`config.mk`:
```
export PLATFORM = asap7
export DESIGN_NAME = sprite_mover
export DESIGN_NICKNAME = d
export VERILOG_FILES = /design/src/rtl/sprite_mover.sv
export SDC_FILE = /design/constraint.sdc
export NUM_CORES = 1
export LEC_CHECK = 0
export ABC_AREA = 1
export BUFFER_PORTS_ARGS = -buffer_cell BUFx2_ASAP7_75t_R
export CAP_MARGIN = 15
export CORE_ASPECT_RATIO = 1.5
export CORE_MARGIN = 0.5
export CORE_UTILIZATION = 40
export CORNER = WC
export DETAILED_ROUTE_END_ITERATION = 12
export PLACE_DENSITY = 0.75
export SYNTH_ARGS = -nofsm -noshare
export SYNTH_HDL_FRONTEND = slang
export SYNTH_SLANG_ARGS = --single-unit
```
`constraint.sdc`:
```
# times in ps, capacitances in fF
create_clock -name clk -period 500 [get_ports clk]
set_input_delay 50 -clock clk [delete_from_list [all_inputs] [get_ports clk]]
set_output_delay 50 -clock clk [all_outputs]
set_load 0.5 [all_outputs]
```
`src/rtl/sprite_mover.sv`:
```
// sprite_mover: moves a sprite's top-left position under command control and
// renders or erases the sprite by streaming pixels from an external ROM to a
// framebuffer write port.
//
// Optional feature: define SPRITE_MOVER_WRAP_EN to make out-of-range moves
// wrap around the legal position range. Without it they clamp at the limit.
//
// Ports
//   clk        system clock, rising edge
//   reset_n    synchronous active-low reset
//   cmd_valid  command offered
//   cmd_op     0 NOP, 1 LEFT, 2 RIGHT, 3 UP, 4 DOWN, 5 DRAW, 6 CLEAR, 7 HOME
//   cmd_ready  high only in IDLE
//   pos_x/y    current sprite top-left position
//   at_edge    position sits on a screen limit
//   rom_addr   sprite ROM address (ROM answers one cycle later)
//   rom_data   sprite ROM pixel colour
//   x_out/y_out/colour/plot  framebuffer pixel write
//   done       one-cycle pulse on command completion
//
// state | meaning
// IDLE  | waiting for a command, cmd_ready high
// SCAN  | issuing one ROM address per cycle, row-major
// FLUSH | last pixel of the scan on the write port
// DONE  | completion pulse, back to IDLE next
module sprite_mover #(
  parameter int SCREEN_W = 160,
  parameter int SCREEN_H = 120,
  parameter int SPR_W    = 15,
  parameter int SPR_H    = 10,
  parameter int STEP     = 1,
  parameter int HOME_X   = 80,
  parameter int HOME_Y   = 60,
  parameter int COLOUR_W = 24,
  parameter int XW       = 8,
  parameter int YW       = 7,
  parameter int AW       = 8
) (
  input  logic                clk,
  input  logic                reset_n,
  input  logic                cmd_valid,
  input  logic [2:0]          cmd_op,
  output logic                cmd_ready,
  output logic [XW-1:0]       pos_x,
  output logic [YW-1:0]       pos_y,
  output logic                at_edge,
  output logic [AW-1:0]       rom_addr,
  input  logic [COLOUR_W-1:0] rom_data,
  output logic [XW-1:0]       x_out,
  output logic [YW-1:0]       y_out,
  output logic [COLOUR_W-1:0] colour,
  output logic                plot,
  output logic                done
);

  localparam int MAXX = SCREEN_W - SPR_W;
  localparam int MAXY = SCREEN_H - SPR_H;
  localparam int CW   = (SPR_W > 1) ? $clog2(SPR_W) : 1;
  localparam int RW   = (SPR_H > 1) ? $clog2(SPR_H) : 1;

  localparam logic [2:0] OP_LEFT  = 3'd1;
  localparam logic [2:0] OP_RIGHT = 3'd2;
  localparam logic [2:0] OP_UP    = 3'd3;
  localparam logic [2:0] OP_DOWN  = 3'd4;
  localparam logic [2:0] OP_DRAW  = 3'd5;
  localparam logic [2:0] OP_CLEAR = 3'd6;
  localparam logic [2:0] OP_HOME  = 3'd7;

  typedef enum logic [1:0] {IDLE, SCAN, FLUSH, DONE} state_t;

  state_t          state;
  logic [CW-1:0]   col;
  logic [RW-1:0]   row;
  logic [XW-1:0]   snap_x;
  logic [YW-1:0]   snap_y;
  logic            draw_q;

  // One coordinate step; dec selects the decreasing direction.
  function automatic int next_pos(input int cur, input logic dec, input int lim);
    int n;
    if (dec) begin
      if (cur >= STEP) n = cur - STEP;
`ifdef SPRITE_MOVER_WRAP_EN
      else n = cur + lim + 1 - STEP;
`else
      else n = 0;
`endif
    end else begin
      if (cur + STEP <= lim) n = cur + STEP;
`ifdef SPRITE_MOVER_WRAP_EN
      else n = cur + STEP - (lim + 1);
`else
      else n = lim;
`endif
    end
    return n;
  endfunction

  assign cmd_ready = (state == IDLE);
  assign done      = (state == DONE);
  assign at_edge   = (pos_x == '0) || (pos_x == XW'(MAXX)) ||
                     (pos_y == '0) || (pos_y == YW'(MAXY));
  // ROM data arrives in the same cycle the registered plot for its address
  // goes high, so colour is selected combinationally from registered state.
  assign colour    = (plot && draw_q) ? rom_data : '0;

  always_ff @(posedge clk) begin
    if (!reset_n) begin
      state    <= IDLE;
      pos_x    <= XW'(HOME_X);
      pos_y    <= YW'(HOME_Y);
      plot     <= 1'b0;
      x_out    <= '0;
      y_out    <= '0;
      rom_addr <= '0;
      col      <= '0;
      row      <= '0;
      snap_x   <= '0;
      snap_y   <= '0;
      draw_q   <= 1'b0;
    end else begin
      plot <= 1'b0;
      case (state)
        IDLE: begin
          if (cmd_valid) begin
            state <= DONE;
            case (cmd_op)
              OP_LEFT:  pos_x <= XW'(next_pos(int'(pos_x), 1'b1, MAXX));
              OP_RIGHT: pos_x <= XW'(next_pos(int'(pos_x), 1'b0, MAXX));
              OP_UP:    pos_y <= YW'(next_pos(int'(pos_y), 1'b1, MAXY));
              OP_DOWN:  pos_y <= YW'(next_pos(int'(pos_y), 1'b0, MAXY));
              OP_HOME: begin
                pos_x <= XW'(HOME_X);
                pos_y <= YW'(HOME_Y);
              end
              OP_DRAW, OP_CLEAR: begin
                snap_x   <= pos_x;
                snap_y   <= pos_y;
                col      <= '0;
                row      <= '0;
                rom_addr <= '0;
                draw_q   <= (cmd_op == OP_DRAW);
                state    <= SCAN;
              end
              default: ;
            endcase
          end
        end
        SCAN: begin
          plot  <= 1'b1;
          x_out <= snap_x + XW'(col);
          y_out <= snap_y + YW'(row);
          if (col == CW'(SPR_W - 1)) begin
            col <= '0;
            if (row == RW'(SPR_H - 1)) begin
              state <= FLUSH;
            end else begin
              row      <= row + RW'(1);
              rom_addr <= rom_addr + AW'(1);
            end
          end else begin
            col      <= col + CW'(1);
            rom_addr <= rom_addr + AW'(1);
          end
        end
        FLUSH:   state <= DONE;
        DONE:    state <= IDLE;
        default: state <= IDLE;
      endcase
    end
  end

endmodule
```
==> results of run 1 <==
==> cell usage in the layout (no fill, tap or decap), drive strengths merged, types with 2 or more instances in the layout <==
| cell | synthesis | routed |
|---|---|---|
| OR3 | 10 | 10 |
| NAND3 | 11 | 11 |
| AND4 | 3 | 3 |
| INV | 87 | 91 |
| NOR2 | 38 | 38 |
| AO21 | 39 | 39 |
| FA | 6 | 6 |
| DFFHQN | 65 | 65 |
| OAI21 | 18 | 18 |
| AOI21 | 40 | 40 |
| AND3 | 36 | 36 |
| NAND2 | 48 | 48 |
| AND2 | 16 | 16 |
| XNOR2 | 2 | 2 |
| BUF | 36 | 136 |
| NOR3 | 2 | 2 |
| XOR2 | 24 | 24 |
| OA21 | 37 | 37 |
| OA211 | 10 | 10 |
==> cell type report <==
cell class,count,area [um^2],area share (%)
Multi-Input combinational cell,343,37.25,49.81
Sequential cell,65,18.98,25.39
Timing Repair Buffer,124,9.127,12.21
Inverter,87,4.112,5.498
Tap cell,112,3.266,4.367
Clock buffer,12,1.677,2.242
Clock inverter,4,0.3645,0.4874
==> through the flow <==
step           instance area, um^2  instances  TNS (ps)  hold WS [ps]
2_1_floorplan                63.16        531    -25.34         80.59
3_3_place_gp                 71.53        715         0         93.20
3_5_place_dp                 71.53        715         0         94.31
4_1_cts                      74.18        739         0         15.02
5_1_grt                      74.78        747    -22.21         13.42
6_report                     74.78        747         0         20.51
==> flip-flops by register name, summed over array words and instances (netlist names), 2 cells and up <==
signal,flops
pos_x,8
rom_addr,8
snap_x,8
x_out,8
pos_y,7
snap_y,7
y_out,7
col,4
row,4
state,2
==> where the power goes <==
group          switching, W  total [W]  leakage [nW]  internal, W
Clock             0.0000464   0.000100          36.9    0.0000539
Combinational     0.0000503  0.0000944           774    0.0000433
Sequential       0.00000805   0.000146           177     0.000137
Total              0.000105   0.000340           988     0.000235
==> metal layers <==
layer / global-route usage (%) / up-vias / wire length (um)
M5: 3.055 / 0 / 59
M7: 0 / - / 0
M2: 15.87 / 2407 / 418
M6: 0 / 0 / 0
M3: 18.39 / 193 / 673
M1: - / 1885 / -
M4: 2.199 / 79 / 69
==> worst max-delay path, stage by stage, from the launching register on <==
cell	delay (ps)
DFFHQNx1	88
NOR2x1	30
FAx1	35
INVx1	27
FAx1	35
INVx1	32
FAx1	50
NOR2x1	41
NAND2x1	34
NOR2x1	21
XNOR2x2	45
OA211x2	37
==> worst min-delay path by stage <==
stage | slack (ps) | cells past startpoint | endpoint
global route | 13 | 4 | state[1]
detailed placement | 94 | 1 | snap_y[6]
CTS | 15 | 4 | state[1]
global placement | 93 | 1 | snap_y[6]
finish | 21 | 4 | state[1]
floorplan | 81 | 3 | state[1]
==> repair_timing <==
action | 4_1_cts | 5_1_grt
setup buffers | 8 | 8
setup endpoints to repair | 1 | 2
pin swaps | 0 | 6
gates resized for setup | 2 | 1
==> kinds of logic (layout without fill, tap and decap cells) <==
family | after synthesis | count (layout) | synth area share, %
AO/OA/AOI/OAI | 145 | 145 | 24.17
AND/OR/NAND/NOR | 166 | 166 | 26.27
adder cells (fa/ha/maj) | 6 | 6 | 1.939
buffers and inverters | 123 | 227 | 11.01
XOR/XNOR | 26 | 26 | 6.602
flip-flops | 65 | 65 | 30.01
==> impl_metrics.env, run 1 <==
export IMPL_worstPathRequired_ps=570
export IMPL_ir_drop_mv=2.597
export IMPL_ys_ff_latch=65
export IMPL_portBuffers=95
export IMPL_area_delta_synth_final_pct=18.40
export IMPL_period_share_pct=98.87
export IMPL_setup_viol=0
export IMPL_globalplace_congestion=0.5631
export IMPL_fp_dieW_um=11.26
export IMPL_grt_overflow=0
export IMPL_die_h_um=16.39
export IMPL_synth_area_leaders="DFFHQNx1, AOI21x1, XOR2x2, OA21x2, NAND2x1"
export IMPL_r2r_end="x_out[7]"
export IMPL_tightest_slew_ps=244.6
export IMPL_async_flop_share_pct=0
export IMPL_clock_path_buffers=2
export IMPL_fin_util_pct=48.46
export IMPL_die_area_um2=184.6
export IMPL_synth_top_cell_by_area="DFFHQNx1"
export IMPL_track_usage_pct=8.202
export IMPL_hpwl_um=976.5
export IMPL_r2r_cells=11
export IMPL_htree_levels=3
export IMPL_grt_pass1_vias=4433
export IMPL_syn_inst=531
export IMPL_vias=4564
export IMPL_min_delay_start="cmd_valid"
export IMPL_grt_pass1_wl_um=1949
export IMPL_wl_per_cell_um=1.633
export IMPL_ios=96
export IMPL_slew_headroom_pct=23.56
export IMPL_fmax_mhz=2023
export IMPL_rsz0062_at_grt="true"
export IMPL_critPathCapture="x_out[7]"
export IMPL_layout_min_cycle_time_ps=494.3
export IMPL_post_place_ws_ps=5.597
export IMPL_start_util_pct=40.93
export IMPL_p_per_area_nw_per_um2=4550
export IMPL_wl_um=1220
export IMPL_hold_violations=0
export IMPL_crit_reg2reg_launch="col[0]"
export IMPL_syn_cell_area_um2=63.16
export IMPL_nets=666
export IMPL_drc=0
export IMPL_p_leak_nw=988.5
export IMPL_crit_path_max_fanout=2
export IMPL_clockRootBuffer="BUFx4"
export IMPL_synth_warnings=1
export IMPL_yosys_top_cells_count="INVx1, DFFHQNx1, AOI21x1, NAND2x1, AO21x1"
export IMPL_clk_latency_ps=92
export IMPL_critPathArrivalTime_ps=565
export IMPL_hold_path_class="in2reg"
export IMPL_fill_cells=828
export IMPL_path_class="reg2reg"
export IMPL_viasPerCell=6.110
export IMPL_holdBufCountCts=0
export IMPL_yosysTopAreaCellShare_pct=30.01
export IMPL_synth_avg_cell_area_um2=0.1189
export IMPL_core_area_um2=154.3
export IMPL_startpoint="col[0]"
export IMPL_fin_skew_ps=6.539
export IMPL_ys_seq_area_share_pct=30.01
export IMPL_synth_cell_types=31
export IMPL_cts_tree="done"
export IMPL_cts_buffers=9
export IMPL_first_pass_iters=3
export IMPL_grt_max_degree=26
export IMPL_placementRows=56
export IMPL_path_clk_slew_ps=33
export IMPL_diodes=0
export IMPL_fin_total_pwr_w=0.0003403
export IMPL_rrSetupSlack_ps=6
export IMPL_fin_ws_ps=5.655
export IMPL_ant_nets=0
export IMPL_max_cap_violations=0
export IMPL_drt_iter0_drc=67
export IMPL_final_max_slew_viol_count=0
export IMPL_synth_top_flop_cell="DFFHQNx1"
export IMPL_cts_sinks=65
export IMPL_final_layout_size_suffix_gt1_share_pct=41.42
export IMPL_yosysMostFrequentCell="INVx1"
export IMPL_worstSetupStartpointType="register"
export IMPL_synth_nets=567
export IMPL_outcome="completed"
export IMPL_cp_end_kind="register"
Power figures use the tool's default switching activity.
==> run 2: changes to the inputs <==
--- a/config.mk
+++ b/config.mk
@@ -9,10 +9,12 @@
 export BUFFER_PORTS_ARGS = -buffer_cell BUFx2_ASAP7_75t_R
 export CAP_MARGIN = 15
+export CELL_PAD_IN_SITES_DETAIL_PLACEMENT = 1
+export CELL_PAD_IN_SITES_GLOBAL_PLACEMENT = 1
 export CORE_ASPECT_RATIO = 1.5
 export CORE_MARGIN = 0.5
-export CORE_UTILIZATION = 40
+export CORE_UTILIZATION = 39
 export CORNER = WC
 export DETAILED_ROUTE_END_ITERATION = 12
-export PLACE_DENSITY = 0.75
+export PLACE_DENSITY = 0.88
 export SYNTH_ARGS = -nofsm -noshare
 export SYNTH_HDL_FRONTEND = slang
==> constraint.sdc (replaced) <==
# times in ps, capacitances in fF
create_clock -name clk -period 500 [get_ports clk]
set_input_delay 75 -clock clk [delete_from_list [all_inputs] [get_ports clk]]
set_output_delay 75 -clock clk [all_outputs]
set_load 0.5 [all_outputs]
==> run 2 against run 1 <==
Net effect:
- the run now ends with negative setup slack unresolved
- flip-flop and latch count stayed put
- global-route usage grew 1.0 points
- die area increased by 2.4%
- cell count grew 0.80%
- count of clock-buffer cells in the layout is the same
- first-iteration DRC count is 10% higher
- power grew 7.1%
- cell area up 1.0%
- wire length up 14%
- sequential share of layout area down 0.26 points
- critical path depth is 3 lower
==> impl_metrics.env, run 2 (synthesis gave the netlist of run 1 again) <==
export IMPL_worstPathRequired_ps=425
export IMPL_fin_ws_ps=-4.773
export IMPL_clockRootBuffer="BUFx4"
export IMPL_die_area_um2=188.9
export IMPL_cts_tree="done"
export IMPL_path_class="reg2out"
export IMPL_cts_sinks=65
export IMPL_outcome="finished with violations"
export IMPL_worstSetupStartpointType="register"
export IMPL_wl_um=1396
export IMPL_grt_pass1_wl_um=2228
export IMPL_min_path_cells=2
export IMPL_violations="negative setup slack"
export IMPL_final_cell_area_um2=75.55
export IMPL_start_util_pct=39.79
export IMPL_final_layout_size_suffix_gt1_share_pct=41.78
export IMPL_globalplace_congestion=0.5333
export IMPL_slew_headroom_pct=23.71
export IMPL_fin_skew_ps=7.063
export IMPL_fin_total_pwr_w=0.0003644
export IMPL_cp_end_kind="output pin"
export IMPL_hpwl_um=1090
export IMPL_hold_violations=0
export IMPL_r2r_cells=11
export IMPL_dpl_cell_area_um2=71.73
export IMPL_hold_end="pos_y[4]"
export IMPL_ant_nets=0
export IMPL_cts_buffers=9
export IMPL_nets=670
export IMPL_ios=96
export IMPL_grt_max_degree=31
export IMPL_setup_viol=1
export IMPL_critPathArrivalTime_ps=430
export IMPL_crit_reg2reg_launch="snap_x[0]"
export IMPL_tightest_slew_ps=244.1
export IMPL_ir_drop_mv=1.626
export IMPL_viasPerCell=6.194
export IMPL_path_clk_slew_ps=35
export IMPL_vias=4664
export IMPL_final_max_slew_viol_count=0
export IMPL_p_per_area_nw_per_um2=4824
export IMPL_p_leak_nw=1007
export IMPL_fp_dieW_um=11.39
export IMPL_holdWs_ps=41.70
export IMPL_fin_util_pct=47.60
export IMPL_htree_levels=3
export IMPL_layout_min_cycle_time_ps=504.8
export IMPL_final_cell_mix="BUFx2, INVx1, DFFHQNx1"
export IMPL_wl_per_cell_um=1.854
export IMPL_track_usage_pct=9.198
export IMPL_min_delay_start="reset_n"
export IMPL_crit_path_max_fanout=2
export IMPL_grt_pass1_vias=4695
export IMPL_core_area_um2=158.7
export IMPL_fmax_mhz=1981
export IMPL_portBuffers=95
export IMPL_die_h_um=16.59
export IMPL_startpoint="pos_y[1]"
export IMPL_post_place_ws_ps=3.168
export IMPL_final_common_cell="BUFx2"
export IMPL_clock_path_buffers=2
export IMPL_rsz0062_at_grt="true"
export IMPL_drc=0
export IMPL_max_cap_violations=0
export IMPL_hold_path_class="in2reg"
export IMPL_rrSetupSlack_ps=11
export IMPL_clk_latency_ps=92
export IMPL_r2r_end="x_out[7]"
export IMPL_first_pass_iters=2
export IMPL_period_share_pct=101.0
export IMPL_drt_iter0_drc=74
export IMPL_diodes=0
export IMPL_area_delta_synth_final_pct=19.62
export IMPL_placementRows=57
export IMPL_grt_overflow=0
[run 2: changes by cell type in the layout (fill, tap and decap cells not counted)]
| cell | before | now |
|---|---|---|
| BUFx3 | 1 | 2 |
| INVx6 | 1 | 0 |
| INVx5 | 1 | 0 |
| BUFx2 | 122 | 126 |
| BUFx4f | 1 | 0 |
| INVx3 | 4 | 6 |
| BUFx10 | 1 | 0 |
| BUFx24 | 1 | 3 |
| BUFx6f | 1 | 0 |
[run 2: power by group]
part | internal, W | switching (W)
Combinational | 0.0000438 | 0.0000516
Clock | 0.0000749 | 0.0000479
Sequential | 0.000137 | 0.00000799
[run 2: metrics by stage]
step	std cells	setup TNS [ps]
global placement	720	0
global route	753	-27.26
floorplan	531	-25.34
CTS	748	-5.203
finish	753	-4.773
detailed placement	720	0
[run 2: worst max-delay path: stages, from the launching register on]
cell,delay [ps]
DFFHQNx1,100
NAND2x2,28
NOR2x1,24
NAND2x1,28
NOR2x1,29
NAND2x1,28
NOR2x1,24
OR3x1,47
BUFx3,28
[run 2: worst max path at each step]
| stage | end | cells after the start |
|---|---|---|
| 3_3_place_gp | x_out[7] | 11 |
| 4_1_cts | at_edge | 8 |
| 3_5_place_dp | x_out[7] | 11 |
| 6_report | at_edge | 8 |
| 2_1_floorplan | x_out[7] | 12 |
| 5_1_grt | at_edge | 8 |
[run 2: layer usage]
metal  up-vias  GRT usage [%]  wire length, um
M1        1893              -                -
M7           -              0                0
M2        2573          17.45              465
M5           0          2.613               33
M6           0              0                0
M4          41          1.625               86
M3         157          22.02              810
[run 2: timing repair]
| item | CTS | global route |
|---|---|---|
| setup buffers | 12 | 5 |
| gates cloned | 0 | 0 |
| pin swaps | 2 | 3 |
| hold buffers | 0 | 0 |
| gates resized for setup | 4 | 0 |
| setup endpoints to repair | 1 | 2 |
[run 2: cell type report]
cell class | count | area, um^2
tap | 114 | 3.324
clock buffer | 12 | 2.231
sequential | 65 | 18.98
multi-input combinational | 343 | 37.25
inverter | 87 | 4.112
clock inverter | 4 | 0.2916
fill | 1114 | 83.18
timing repair buffer | 128 | 9.360
==> run 3: changes to the inputs <==
- clock period: 500 -> 415 ps (I/O delays scaled with it)
==> run 3 against run 2 <==
Net effect:
- the run still ends with negative setup slack unresolved
- sequential power grew 21%
- power grew 11%
- register-to-register slack lost 74 ps
- worst setup slack lost 67 ps
- utilization grew 1.6 points
- wire length grew 1.7%
- via count grew 3.9%
- sequential share of layout area shrank 0.86 points
- die area is the same
- worst hold slack lost 3.2 ps
- critical path type unchanged
- largest power group unchanged
==> impl_metrics.env, run 3 (synthesis gave the netlist of run 1 again) <==
export IMPL_wl_um=1420
export IMPL_post_place_ws_ps=-60.50
export IMPL_ant_nets=0
export IMPL_max_cap_violations=0
export IMPL_p_leak_nw=1065
export IMPL_tightest_slew_ps=216.9
export IMPL_layout_min_cycle_time_ps=487.3
export IMPL_ios=96
export IMPL_grt_pass1_wl_um=2276
export IMPL_fp_dieW_um=11.39
export IMPL_violations="negative setup slack"
export IMPL_holdWs_ps=38.51
export IMPL_crit_path_max_fanout=2
export IMPL_slew_headroom_pct=32.21
export IMPL_final_max_slew_viol_count=0
export IMPL_setup_viol=9
export IMPL_cts_tree="done"
export IMPL_cp_end_kind="output pin"
export IMPL_core_area_um2=158.7
export IMPL_ir_drop_mv=1.610
export IMPL_globalplace_congestion=0.5348
export IMPL_dpl_cell_count=758
export IMPL_rsz0062_at_grt="true"
export IMPL_final_cell_mix="BUFx2, INVx1, DFFHQNx1"
export IMPL_clk_latency_ps=90
export IMPL_placementRows=57
export IMPL_period_share_pct=117.4
export IMPL_grt_overflow=0
export IMPL_portBuffers=95
export IMPL_nets=707
export IMPL_hold_path_class="in2reg"
export IMPL_instances_no_fill=790
export IMPL_worstSetupStartpointType="register"
export IMPL_track_usage_pct=9.345
export IMPL_drc=0
export IMPL_critPathArrivalTime_ps=425
export IMPL_clock_path_buffers=2
export IMPL_diodes=0
export IMPL_clockRootBuffer="BUFx4"
export IMPL_cts_buffers=9
export IMPL_die_area_um2=188.9
export IMPL_fill_cells=1141
export IMPL_grt_pass1_vias=4922
export IMPL_final_layout_size_suffix_gt1_share_pct=45.86
export IMPL_p_per_area_nw_per_um2=5180
export IMPL_outcome="finished with violations"
export IMPL_fin_skew_ps=6.391
export IMPL_htree_levels=3
export IMPL_path_clk_slew_ps=31
export IMPL_hpwl_um=1127
export IMPL_path_class="reg2out"
export IMPL_fin_ws_ps=-72.27
export IMPL_grt_max_degree=31
export IMPL_first_pass_iters=4
export IMPL_holdBufCountCts=0
export IMPL_vias=4848
export IMPL_worstPathRequired_ps=353
export IMPL_drt_iter0_drc=56
export IMPL_die_h_um=16.59
export IMPL_cts_sinks=65
export IMPL_viasPerCell=6.137
export IMPL_fin_total_pwr_w=0.0004049
export IMPL_setup_tns_ps=-346.9
export IMPL_fmax_mhz=2052
export IMPL_final_common_cell="BUFx2"
export IMPL_start_util_pct=39.79
export IMPL_area_delta_synth_final_pct=23.75
export IMPL_hold_violations=0
export IMPL_wl_per_cell_um=1.797
## run 3: timing repair
action	CTS	global route
gates resized for setup	8	16
endpoints found under the setup margin	17	47
setup buffers	12	10
pin swaps	14	15
## run 3: area by class of cell
cell class | instances | area [um^2] | share of cell area [%]
Multi-Input combinational cell | 343 | 37.62 | 48.13
Inverter | 87 | 4.126 | 5.279
Sequential cell | 65 | 18.97 | 24.27
Clock buffer | 15 | 1.618 | 2.071
Tap cell | 114 | 3.324 | 4.253
Clock inverter | 1 | 0.07290 | 0.09327
Timing Repair Buffer | 165 | 12.44 | 15.91
## run 3: critical path, stage by stage (launching register included)
cell	delay, ps
DFFHQNx1	98
NAND2x2	37
NOR2x2	26
NAND2x2	23
NOR2x1	25
NAND2x1	28
NOR2x1	22
OR3x1	48
BUFx3	28
## run 3: worst paths after layout
check	from	to	slack (ps)	cells after the start
setup / recovery	pos_y[0]	at_edge	-72	8
hold / removal	cmd_valid	state[1]	39	4
setup reg to reg	col[1]	x_out[7]	-64	11
hold reg to reg	pos_y[6]	snap_y[6]	93	1
## run 3: report_power, final
part	switching (W)	leakage (nW)	internal, W
logic	0.0000655	861	0.0000596
clock network	0.0000508	27.7	0.0000529
registers	0.00000935	176	0.000166
total	0.000126	1070	0.000278
## run 3: per-layer routing
metal / track usage [%] / up-vias / wire length, um
M5: 2.464 / 0 / 30
M6: 0 / 0 / 0
M4: 1.690 / 40 / 100
M1: - / 1966 / -
M2: 17.77 / 2648 / 474
M7: 0 / - / 0
M3: 22.42 / 194 / 815
## run 3: through the flow
step	instance area, um^2	utilization (%)
detailed placement	74.65	47.03
CTS	77.24	48.66
global placement	74.65	47.03
global route	78.16	49.24
finish	78.16	49.24
floorplan	63.32	-
